## src/rtl/seg_scan_driver.sv

```systemverilog
// Time-multiplexed 3-digit seven-segment driver with per-frame shadow capture.
// Optional leading-zero blanking of the tens digit: define SEG_LZB_EN.
module seg_scan_driver #(
  parameter int SCAN_DIV       = 50000,
  parameter bit SEG_ACTIVE_LOW = 1'b1
) (
  input  logic       clk,
  input  logic       rst_n,
  input  logic       en,
  input  logic [3:0] tens,
  input  logic [3:0] ones,
  input  logic [3:0] xiaoshu,
  input  logic       point,
  output logic [2:0] dig,
  output logic [7:0] seg,
  output logic       frame
);

  localparam int CNT_W = (SCAN_DIV > 2) ? $clog2(SCAN_DIV) : 1;

  logic [CNT_W-1:0] cnt;
  logic [1:0]       idx;
  logic [3:0]       sh_tens, sh_ones, sh_xiaoshu;
  logic             sh_point;
  logic             tick;
  logic [2:0]       slot_dig;
  logic [7:0]       slot_seg;

  function automatic logic [6:0] seg_encode(input logic [3:0] bcd);
    case (bcd)
      4'd0:    seg_encode = 7'h3F;
      4'd1:    seg_encode = 7'h06;
      4'd2:    seg_encode = 7'h5B;
      4'd3:    seg_encode = 7'h4F;
      4'd4:    seg_encode = 7'h66;
      4'd5:    seg_encode = 7'h6D;
      4'd6:    seg_encode = 7'h7D;
      4'd7:    seg_encode = 7'h07;
      4'd8:    seg_encode = 7'h7F;
      4'd9:    seg_encode = 7'h6F;
      default: seg_encode = 7'h40;
    endcase
  endfunction

  function automatic logic [7:0] seg_pol(input logic [7:0] s);
    seg_pol = SEG_ACTIVE_LOW ? ~s : s;
  endfunction

  function automatic logic [2:0] dig_pol(input logic [2:0] d);
    dig_pol = SEG_ACTIVE_LOW ? ~d : d;
  endfunction

  assign tick = (cnt == CNT_W'(SCAN_DIV - 1));

  // The tens slot encodes the live inputs because they are captured on that same tick.
  always_comb begin
    slot_dig = 3'b000;
    slot_seg = 8'h00;
    case (idx)
      2'd2: begin
        slot_dig = 3'b100;
        slot_seg = {1'b0, seg_encode(tens)};
`ifdef SEG_LZB_EN
        if (tens == 4'd0) slot_seg = 8'h00;
`endif
      end
      2'd1: begin
        slot_dig = 3'b010;
        slot_seg = {sh_point, seg_encode(sh_ones)};
      end
      2'd0: begin
        slot_dig = 3'b001;
        slot_seg = {1'b0, seg_encode(sh_xiaoshu)};
      end
      default: ;
    endcase
  end

  always_ff @(posedge clk) begin
    if (!rst_n) begin
      cnt        <= '0;
      idx        <= 2'd2;
      sh_tens    <= '0;
      sh_ones    <= '0;
      sh_xiaoshu <= '0;
      sh_point   <= 1'b0;
      dig        <= dig_pol(3'b000);
      seg        <= seg_pol(8'h00);
      frame      <= 1'b0;
    end else if (!en) begin
      // Abort the scan mid-slot; shadows keep their contents.
      cnt   <= '0;
      idx   <= 2'd2;
      dig   <= dig_pol(3'b000);
      seg   <= seg_pol(8'h00);
      frame <= 1'b0;
    end else begin
      frame <= 1'b0;
      if (tick) begin
        cnt   <= '0;
        dig   <= dig_pol(slot_dig);
        seg   <= seg_pol(slot_seg);
        frame <= (idx == 2'd2);
        idx   <= (idx == 2'd0) ? 2'd2 : idx - 2'd1;
        if (idx == 2'd2) begin
          sh_tens    <= tens;
          sh_ones    <= ones;
          sh_xiaoshu <= xiaoshu;
          sh_point   <= point;
        end
      end else begin
        cnt <= cnt + 1'b1;
      end
    end
  end

endmodule

```

## config.mk

```make
export PLATFORM = ihp-sg13g2
export DESIGN_NAME = seg_scan_driver
export DESIGN_NICKNAME = d
export VERILOG_FILES = /design/src/rtl/seg_scan_driver.sv
export SDC_FILE = /design/constraint.sdc
export NUM_CORES = 1
export LEC_CHECK = 0
export BUFFER_PORTS_ARGS = -buffer_cell sg13g2_buf_2
export CAP_MARGIN = 10
export CORE_MARGIN = 24
export CORE_UTILIZATION = 35
export CTS_BUF_LIST = sg13g2_buf_4 sg13g2_buf_8 sg13g2_buf_16
export CTS_CLUSTER_DIAMETER = 120
export CTS_CLUSTER_SIZE = 5
export DETAILED_ROUTE_END_ITERATION = 8
export SLEW_MARGIN = 30
export SYNTH_ARGS = -nofsm -noshare
export SYNTH_HDL_FRONTEND = slang
export SYNTH_SLANG_ARGS = --single-unit
```

## constraint.sdc

```tcl
create_clock -name clk -period 1.9 [get_ports clk]
set_input_delay 0.095 -clock clk [delete_from_list [all_inputs] [get_ports clk]]
set_output_delay 0.095 -clock clk [all_outputs]
set_load 0.005 [all_outputs]
```

==> results of run 1 <==
-- Yosys cell counts (8+ instances only) --
cell type	number
a21oi_1	34
nand3_1	18
and2_1	8
nand2_1	43
xnor2_1	10
o21ai_1	14
inv_1	21
nor2_1	37
dfrbpq_1	53
nor3_1	10
buf_1	11
a221oi_1	8
mux2_1	17
-- worst register-to-register path, delay by kind of cell, from the launching register on --
kind	cells	stage delay, ns
AND/OR/NAND/NOR	4	0.77
AO/OA/AOI/OAI	1	0.12
flip-flops	1	0.24
multiplexers	1	0.16
buffers and inverters	2	0.27
-- kinds of logic (layout without fill, tap and decap cells) --
kind of cell              Yosys count  in the layout  share of synthesized area [%]
AOI/OAI and AO/OA                  63             63                           11.9
xor gates and xnor gates           15             15                           4.05
buffers and inverters              37             79                           5.10
and+or+nand+nor                   153            153                           24.8
other                               1             53                          0.135
DFF                                53             53                           48.3
muxes                              17             17                           5.74
-- final timing paths --
path | end | slack [ns] | cells after the start
worst max-delay path | flop | 0.23 | 8
worst min-delay path | sh_point | 0.05 | 3
worst max register to register | flop | 0.23 | 8
worst min register to register | sh_point | 0.30 | 2
-- final cells by class --
class,count,area [um2]
inverter,21,114
tie,53,385
timing repair buffer,46,403
clock buffer,9,131
clock inverter,3,16.3
fill,971,8840
multi-input combinational,248,2490
sequential,53,2600
-- report_power, final --
| group | internal, W | switching [W] |
|---|---|---|
| sequential | 0.00143 | 0.00000148 |
| clock | 0.000180 | 0.000244 |
| combinational | 0.0000226 | 0.0000508 |
| total | 0.00163 | 0.000296 |
-- placed cells by master (no fill, tap or decap) --
cell / netlist / layout
nand4_1: 5 / 5
mux2_1: 17 / 17
nor2b_1: 4 / 4
nor3_1: 10 / 10
buf_2: 2 / 29
nand2_1: 43 / 43
buf_4: 1 / 9
a21o_1: 6 / 6
nor4_2: 3 / 3
tiehi: 1 / 53
nor2_1: 37 / 37
a22oi_1: 1 / 1
xor2_1: 5 / 5
nand3b_1: 2 / 2
or2_1: 6 / 6
nand3_1: 18 / 18
xnor2_1: 10 / 10
o21ai_1: 14 / 14
dfrbpq_1: 53 / 53
a21oi_1: 34 / 34
nor2_2: 1 / 1
and2_1: 8 / 8
and3_1: 4 / 4
nor4_1: 3 / 3
and4_1: 2 / 2
nand2b_1: 7 / 7
buf_8: 2 / 1
a221oi_1: 8 / 8
buf_1: 11 / 16
inv_1: 21 / 24
-- routing by layer --
| layer | up-vias | GRT usage, % |
|---|---|---|
| Metal5 | - | 0 |
| Metal4 | 0 | 0.0771 |
| Metal3 | 54 | 6.89 |
| Metal2 | 1067 | 10.9 |
| Metal1 | 1328 | - |
-- through the flow --
| stage | setup WS [ns] | cell area, um2 |
|---|---|---|
| final | 0.234 | 6140 |
| after global routing | 0.151 | 6140 |
| after CTS | 0.248 | 6140 |
| after detailed placement | 0.265 | 5990 |
| after global placement | 0.308 | 5990 |
| after floorplan | 0.560 | 5750 |
==> results.py, run 1 <==
metrics = {
    "timing": {
        "drv_fanout": 0,
        "hold_ws_ns": 0.0496,
        "post-route-period-util_pct": 87.7,
        "relSlewSlack_pct": 88.3,
        "fin_skew_ns": 0.00752,
        "tightest_slew_ns": 0.292,
        "finalSetupTns_ns": 0,
        "fmax_ghz": 0.600,
        "period_needed_ns": 1.67,
        "finalSetupViolations": 0,
        "drv_slew": 0,
        "rsz0062_at_grt": "false",
        "timing_hold_violations_final": 0,
    },
    "synthesis": {
        "synth_area_leaders": "dfrbpq_1 48%, nand2_1 5.8%, a21oi_1 5.7%",
        "ys_types": 30,
        "synth_top_area_share_pct": 48.3,
        "yosysSeqAreaShare_pct": 48.3,
        "avgSynthCellArea_um2": 15.8,
        "synth_ff_type": "dfrbpq_1",
        "ys_seq_elements": 53,
        "synthesis.area_um2": 5370,
        "ys_warn_count": 1,
        "yosysTopAreaCell": "dfrbpq_1",
        "synthCells": 339,
    },
    "placement": {
        "gp_congestion": 0.471,
        "post-dp-hpwl_mm": 7.09,
        "portBuffers": 27,
        "dp_cells": 421,
    },
    "grt": {
        "overflow": 0,
        "antenna_found_initial": 0,
        "grt_max_degree": 9,
        "grt_pass1_vias": 2418,
        "track_usage_pct": 4.35,
        "grt_pass1_wl_mm": 14.4,
    },
    "drt": {
        "drcViolationCount": 0,
        "wire_per_inst_um": 20.6,
        "drtPass1Iterations": 4,
        "routed_wirelength_mm": 8.90,
        "vias_per_cell": 5.66,
        "top_layer_used": "Metal4",
        "dr_wl_metal4_um": 257,
        "vias": 2449,
        "postRouteAntennaNets": 0,
        "route.metal3.wl_mm": 4.07,
        "first_iter_violations": 192,
        "wl_metal2_mm": 4.57,
    },
    "critical_path": {
        "cpMaxStageDelayCell": "and3_1",
        "cp.required_ns": 2.03,
        "setup.worst_path.class": "reg2reg",
        "cp_cell_sequence": "nand3_1 -> nor4_2 -> and3_1 -> buf_2 -> buf_8 -> mux2_1 -> nand2b_1 -> a21o_1",
        "r2r-start": "cnt[0]",
        "start_kind": "flop",
        "end_kind": "flop",
        "crit_start": "cnt[0]",
        "cp_data_arrival_time_ns": 1.80,
        "crit_family": "simple AND/OR/NAND/NOR gates",
        "max_stage_delay_ns": 0.29,
        "crit_fanout": 8,
        "cp_num_buf_inv": 2,
    },
    "run": {
        "drv_cap": 0,
    },
    "finish": {
        "antennaDiodeCount": 0,
        "nets": 448,
        "syn_to_final_growth_pct": 14.3,
        "final_util_pct": 41.0,
        "final_cell_count_no_fill": 433,
        "drive_above_1_share_pct": 9.93,
    },
    "worst_hold_path": {
        "hold_start": "point",
        "hold_path_class": "in2reg",
    },
    "cts": {
        "cts-root-buf": "buf_4",
        "numCtsBuffers": 9,
        "post_cts_resized": 0,
        "cts.clk_slew.worst_paths_ns": 0.05,
        "cts_sinks": 53,
        "tritoncts": "done",
        "clk_latency_ns": 0.24,
        "postCtsSetupBuffers": 0,
        "ctsHoldBuffers": 0,
        "htreeDepth": 3,
        "clk_path_buf_depth": 2,
    },
    "floorplan": {
        "taps": 0,
        "rows": 32,
        "io_pins": 28,
        "die_w_um": 172,
        "dieArea_um2": 29500,
        "core_um2": 15000,
        "die_y_um": 172,
        "initial_utilization_pct": 35.9,
    },
    "status": {
        "status": "finished clean",
    },
    "power_and_ir_drop": {
        "power_w": 0.00193,
        "leakage_nw": 566,
        "powerDensity_nw_per_um2": 314,
        "ir_drop_mv": 6.03,
    },
}
(Power assumes the default switching activity.)
==> run 2: changes to the inputs <==
- ABC_AREA: default -> 1
- GPL_TIMING_DRIVEN: default -> 0
==> run 2 against run 1 <==
Largest cell class unchanged. Final area shrank 12%. Maximum frequency grew 0.84%. Die area shrank 11%. Worst hold slack lost 0.019 ns. Largest power group unchanged. Final cell count shrank 8.3%. Highest routed layer unchanged. Synthesized area shrank 15%. Wire length shrank 16%. Register-to-register slack is essentially flat. Non-clock buffer count shrank 5.
==> results.py, run 2 <==
metrics = {
    "timing": {
        "finalSetupViolations": 0,
        "relSlewSlack_pct": 87.1,
        "setup_ws_ns": 0.248,
        "tightest_slew_ns": 0.324,
        "timing_hold_violations_final": 0,
        "drv_fanout": 0,
        "drv_slew": 0,
        "fin_skew_ns": 0.00460,
        "post-route-period-util_pct": 86.9,
        "period_needed_ns": 1.65,
        "finalSetupTns_ns": 0,
        "rsz0062_at_grt": "false",
        "fmax_ghz": 0.605,
    },
    "synthesis": {
        "ys_seq_elements": 53,
        "avgSynthCellArea_um2": 15.5,
        "synthesis.area_um2": 4570,
        "synth_ff_type": "dfrbpq_1",
        "ys_warn_count": 1,
        "ys_types": 23,
        "yosysTopAreaCell": "dfrbpq_1",
        "yosysSeqAreaShare_pct": 56.8,
        "synth_top_area_share_pct": 56.8,
        "synthCells": 296,
        "synth_area_leaders": "dfrbpq_1 57%, nor2_1 7.3%, nand2_1 6.7%",
        "synth_most_common_cell": "dfrbpq_1",
        "ys_top_cells_by_count": "53 x dfrbpq_1, 46 x nor2_1, 45 x inv_1, 42 x nand2_1, 19 x a21oi_1",
    },
    "cts": {
        "tritoncts": "done",
        "clk_latency_ns": 0.24,
        "clk_path_buf_depth": 2,
        "cts_sinks": 53,
        "htreeDepth": 3,
        "cts.clk_slew.worst_paths_ns": 0.05,
        "cts-root-buf": "buf_4",
        "numCtsBuffers": 9,
        "ctsHoldBuffers": 0,
    },
    "finish": {
        "fillers": 819,
        "antennaDiodeCount": 0,
        "regArea_um2": 2600,
        "drive_above_1_share_pct": 12.1,
        "nets": 412,
        "layout_common_cells": "53 x dfrbpq_1, 53 x tiehi, 48 x inv_1, 45 x nor2_1, 42 x nand2_1",
        "syn_to_final_growth_pct": 18.5,
        "multi_input_area_um2": 1690,
    },
    "grt": {
        "grt_pass1_vias": 2180,
        "track_usage_pct": 4.24,
        "antenna_found_initial": 0,
        "overflow": 0,
        "grt_max_degree": 9,
        "grt_pass1_wl_mm": 12.6,
    },
    "critical_path": {
        "setup.worst_path.class": "reg2reg",
        "cp_data_arrival_time_ns": 1.77,
        "crit_fanout": 5,
        "end_kind": "flop",
        "r2r_slack_ns": 0.25,
        "start_kind": "flop",
        "cp.required_ns": 2.02,
    },
    "drt": {
        "wire_per_inst_um": 18.9,
        "vias_per_cell": 5.17,
        "vias": 2051,
        "postRouteAntennaNets": 0,
        "drcViolationCount": 0,
        "drtPass1Iterations": 4,
        "first_iter_violations": 82,
        "routed_wirelength_mm": 7.50,
    },
    "worst_hold_path": {
        "hold_path_class": "in2reg",
    },
    "floorplan": {
        "die_w_um": 162,
        "initial_utilization_pct": 36.5,
        "rows": 29,
        "io_pins": 28,
        "taps": 0,
        "core_um2": 12500,
        "die_y_um": 162,
        "dieArea_um2": 26300,
    },
    "placement": {
        "gp_congestion": 0.500,
        "preCtsSetupSlack_ns": 0.131,
        "post-dp-hpwl_mm": 5.98,
        "portBuffers": 27,
    },
    "power_and_ir_drop": {
        "ir_drop_mv": 7.95,
        "powerDensity_nw_per_um2": 351,
        "leakage_nw": 453,
        "power_w": 0.00190,
    },
    "run": {
        "drv_cap": 0,
    },
    "status": {
        "status": "finished clean",
    },
}
## run 2: changes by cell type in the layout (fill, tap and decap cells not counted), sizes merged, moves of 7 or more
| cell | delta |
|---|---|
| a21oi | -15 |
| and2 | -8 |
| xnor2 | -10 |
| nor3 | +9 |
| nand3 | -7 |
| nor2 | +9 |
| mux2 | -16 |
| a22oi | +13 |
| inv | +24 |
| a221oi | -8 |
## run 2: timing repair
item	4_1_cts	5_1_grt
resized for setup	0	2
setup buffers	0	6
endpoints found under the setup margin	0	10
## run 2: critical path, cell delays in order (launching register included)
cell and delay, ns:
dfrbpq_1 0.21, nand2_2 0.08, nor3_2 0.16, buf_1 0.12, nand4_1 0.17, nor3_2 0.17, nand4_1 0.22, nor3_2 0.18
nand2_2 0.09, nand2b_2 0.04, nor2b_2 0.09
## run 2: report_power, final
group | total [W] | internal, W | switching (W)
Clock | 0.000415 | 0.000179 | 0.000235
Sequential | 0.00143 | 0.00143 | 0.000000937
Combinational | 0.0000568 | 0.0000193 | 0.0000375
Total | 0.00190 | 0.00163 | 0.000274
## run 2: per-layer routing
metal / wire length (um) / global-route usage (%)
Metal3: 3640 / 7.18
Metal2: 3740 / 10.1
Metal5: 0 / 0
Metal4: 122 / 0
## run 2: cells by family (layout without fill, tap and decap cells)
logic type	Yosys count	after routing	share of synthesized area [%]
buffers and inverters	49	98	6.15
other	1	53	0.159
flip-flops	53	53	56.8
AND/OR/NAND/NOR	148	148	27.1
multiplexers	1	1	0.397
AO/OA/AOI/OAI	44	44	9.43
## run 2: final timing paths
kind	from	end	cells past startpoint
max reg2reg	cnt[0]	cnt[15]	10
max	cnt[0]	cnt[15]	10
min reg2reg	cnt[0]	cnt[0]	1
min	en	seg[1]	2
## run 2: stage by stage
step           cells  util (%)  area, um2  hold WS, ns
6_report         397      43.3       5420       0.0306
5_1_grt          397      43.3       5420      0.00410
3_3_place_gp     375      41.5       5200        0.272
4_1_cts          391      42.9       5370       0.0180
2_1_floorplan    348         -       4950        0.182
3_5_place_dp     379      41.7       5230        0.274
## run 2: cell type report
cell class                 instances  share of cell area, %
clock inverter                     3                  0.301
tie                               53                   7.10
timing repair buffer              37                   5.89
inverter                          45                   4.52
sequential                        53                   47.9
clock buffer                       9                   2.41
multi-input combinational        193                   31.2
buffer                             4                  0.669
==> run 3: changes to the inputs <==
- GPL_TIMING_DRIVEN: 0 -> default
==> run 3 against run 2 <==
Clock-buffer cell count unchanged. Combinational power down 5.5%. Clock skew rose by 0.0029 ns. Register-to-register slack improved by 0.03 ns. Global-route usage shrank 0.060 points.
==> results.py, run 3 (synthesis gave the netlist of run 2 again) <==
metrics = {
    "cts": {
        "cts.clk_slew.worst_paths_ns": 0.05,
        "ctsHoldBuffers": 0,
        "tritoncts": "done",
        "clk_path_buf_depth": 2,
        "htreeDepth": 3,
        "post_cts_resized": 0,
        "cts_sinks": 53,
        "cts-root-buf": "buf_4",
        "clk_latency_ns": 0.24,
        "postCtsSetupBuffers": 0,
        "numCtsBuffers": 9,
    },
    "finish": {
        "nets": 405,
        "drive_above_1_share_pct": 11.5,
        "antennaDiodeCount": 0,
        "syn_to_final_growth_pct": 17.1,
        "final_cell_count_no_fill": 390,
        "layout_common_cells": "53 x dfrbpq_1, 53 x tiehi, 48 x inv_1, 46 x nor2_1, 42 x nand2_1",
    },
    "timing": {
        "finalSetupTns_ns": 0,
        "timing_hold_violations_final": 0,
        "fmax_ghz": 0.617,
        "post-route-period-util_pct": 85.3,
        "period_needed_ns": 1.62,
        "drv_slew": 0,
        "drv_fanout": 0,
        "setup_ws_ns": 0.279,
        "finalSetupViolations": 0,
        "relSlewSlack_pct": 88.4,
        "fin_skew_ns": 0.00754,
        "tightest_slew_ns": 0.290,
        "rsz0062_at_grt": "false",
    },
    "grt": {
        "grt_pass1_vias": 2185,
        "overflow": 0,
        "grt_pass1_wl_mm": 12.5,
        "antenna_found_initial": 0,
        "grt_max_degree": 9,
        "track_usage_pct": 4.18,
    },
    "floorplan": {
        "initial_utilization_pct": 36.5,
        "dieArea_um2": 26300,
        "die_w_um": 162,
        "die_y_um": 162,
        "io_pins": 28,
        "rows": 29,
        "core_um2": 12500,
        "taps": 0,
    },
    "critical_path": {
        "start_kind": "flop",
        "cpMaxStageDelayCell": "dfrbpq_1",
        "end_kind": "flop",
        "max_stage_delay_ns": 0.22,
        "crit_start": "cnt[0]",
        "crit_fanout": 8,
        "crit_top_cell": "nand2_1",
        "r2r-start": "cnt[0]",
        "reg2regPathDepth": 12,
        "setup.worst_path.class": "reg2reg",
        "cp.required_ns": 2.00,
        "cp_cell_sequence": "nand2_2 -> nor3_2 -> nand4_1 -> buf_1 -> buf_1 -> nand2_1 -> nand2_1 -> nand2_1 -> inv_1 -> nor2_1 -> nor2_2 -> a21oi_1",
        "r2r_slack_ns": 0.28,
        "cp_data_arrival_time_ns": 1.72,
    },
    "placement": {
        "gp_congestion": 0.504,
        "portBuffers": 27,
        "preCtsSetupSlack_ns": 0.292,
        "post-dp-hpwl_mm": 5.98,
        "dp_cells": 378,
    },
    "drt": {
        "drcViolationCount": 0,
        "vias": 2013,
        "drtPass1Iterations": 4,
        "first_iter_violations": 70,
        "vias_per_cell": 5.16,
        "wire_per_inst_um": 18.9,
        "routed_wirelength_mm": 7.38,
        "postRouteAntennaNets": 0,
    },
    "power_and_ir_drop": {
        "powerDensity_nw_per_um2": 357,
        "ir_drop_mv": 1.92,
        "leakage_nw": 462,
    },
    "status": {
        "status": "finished clean",
    },
    "worst_hold_path": {
        "hold_path_class": "in2reg",
    },
    "run": {
        "drv_cap": 0,
    },
}
-- run 3: cell count changes in the layout (fill, tap and decap cells not counted), sizes merged --
cell / previous run / this run
buf: 50 / 43
-- run 3: layer usage --
| layer | part of all wire [%] | vias up | global-route usage (%) | routed length, um |
|---|---|---|---|---|
| Metal1 | - | 1137 | - | - |
| Metal2 | 48 | 860 | 9.78 | 3570 |
| Metal3 | 50 | 16 | 7.12 | 3660 |
| Metal4 | 2.0 | 0 | 0.103 | 148 |
| Metal5 | 0 | - | 0 | 0 |
-- run 3: final cells by class --
| class | instances | area (um2) |
|---|---|---|
| Tie cell | 53 | 385 |
| Inverter | 45 | 245 |
| Multi-Input combinational cell | 193 | 1690 |
| Clock buffer | 9 | 131 |
| Timing Repair Buffer | 34 | 296 |
| Sequential cell | 53 | 2600 |
| Clock inverter | 3 | 16.3 |
| Fill cell | 784 | 7170 |
-- run 3: worst max-delay path, delay by kind of cell, from the launching register on --
family / cells / cell delay [ns]
AO/OA/AOI/OAI: 1 / 0.08
buffers and inverters: 3 / 0.37
flip-flops: 1 / 0.22
AND/OR/NAND/NOR: 8 / 0.82
-- run 3: power breakdown --
group | switching, W | total [W] | internal, W
clock network | 0.000246 | 0.000426 | 0.000180
registers | 0.00000106 | 0.00143 | 0.00143
logic | 0.0000353 | 0.0000537 | 0.0000184
-- run 3: worst min-delay path by stage --
| stage | from | to | slack, ns | cells after the start |
|---|---|---|---|---|
| final | en | seg[1] | 0.03 | 2 |
| after global routing | en | seg[1] | 0.007 | 2 |
| after CTS | en | seg[1] | 0.03 | 2 |
| after detailed placement | en | seg[1] | 0.28 | 2 |
| after global placement | en | seg[1] | 0.27 | 2 |
| after floorplan | en | seg[1] | 0.18 | 1 |
-- run 3: through the flow --
stage	hold slack, ns	instance area, um2	power [W]	utilization, %
after floorplan	0.182	4950	0.00149	-
after global placement	0.274	5210	0.00150	41.6
after detailed placement	0.277	5210	0.00150	41.6
after CTS	0.0269	5360	0.00193	42.8
after global routing	0.00742	5360	0.00199	42.8
final	0.0311	5360	0.00191	42.8
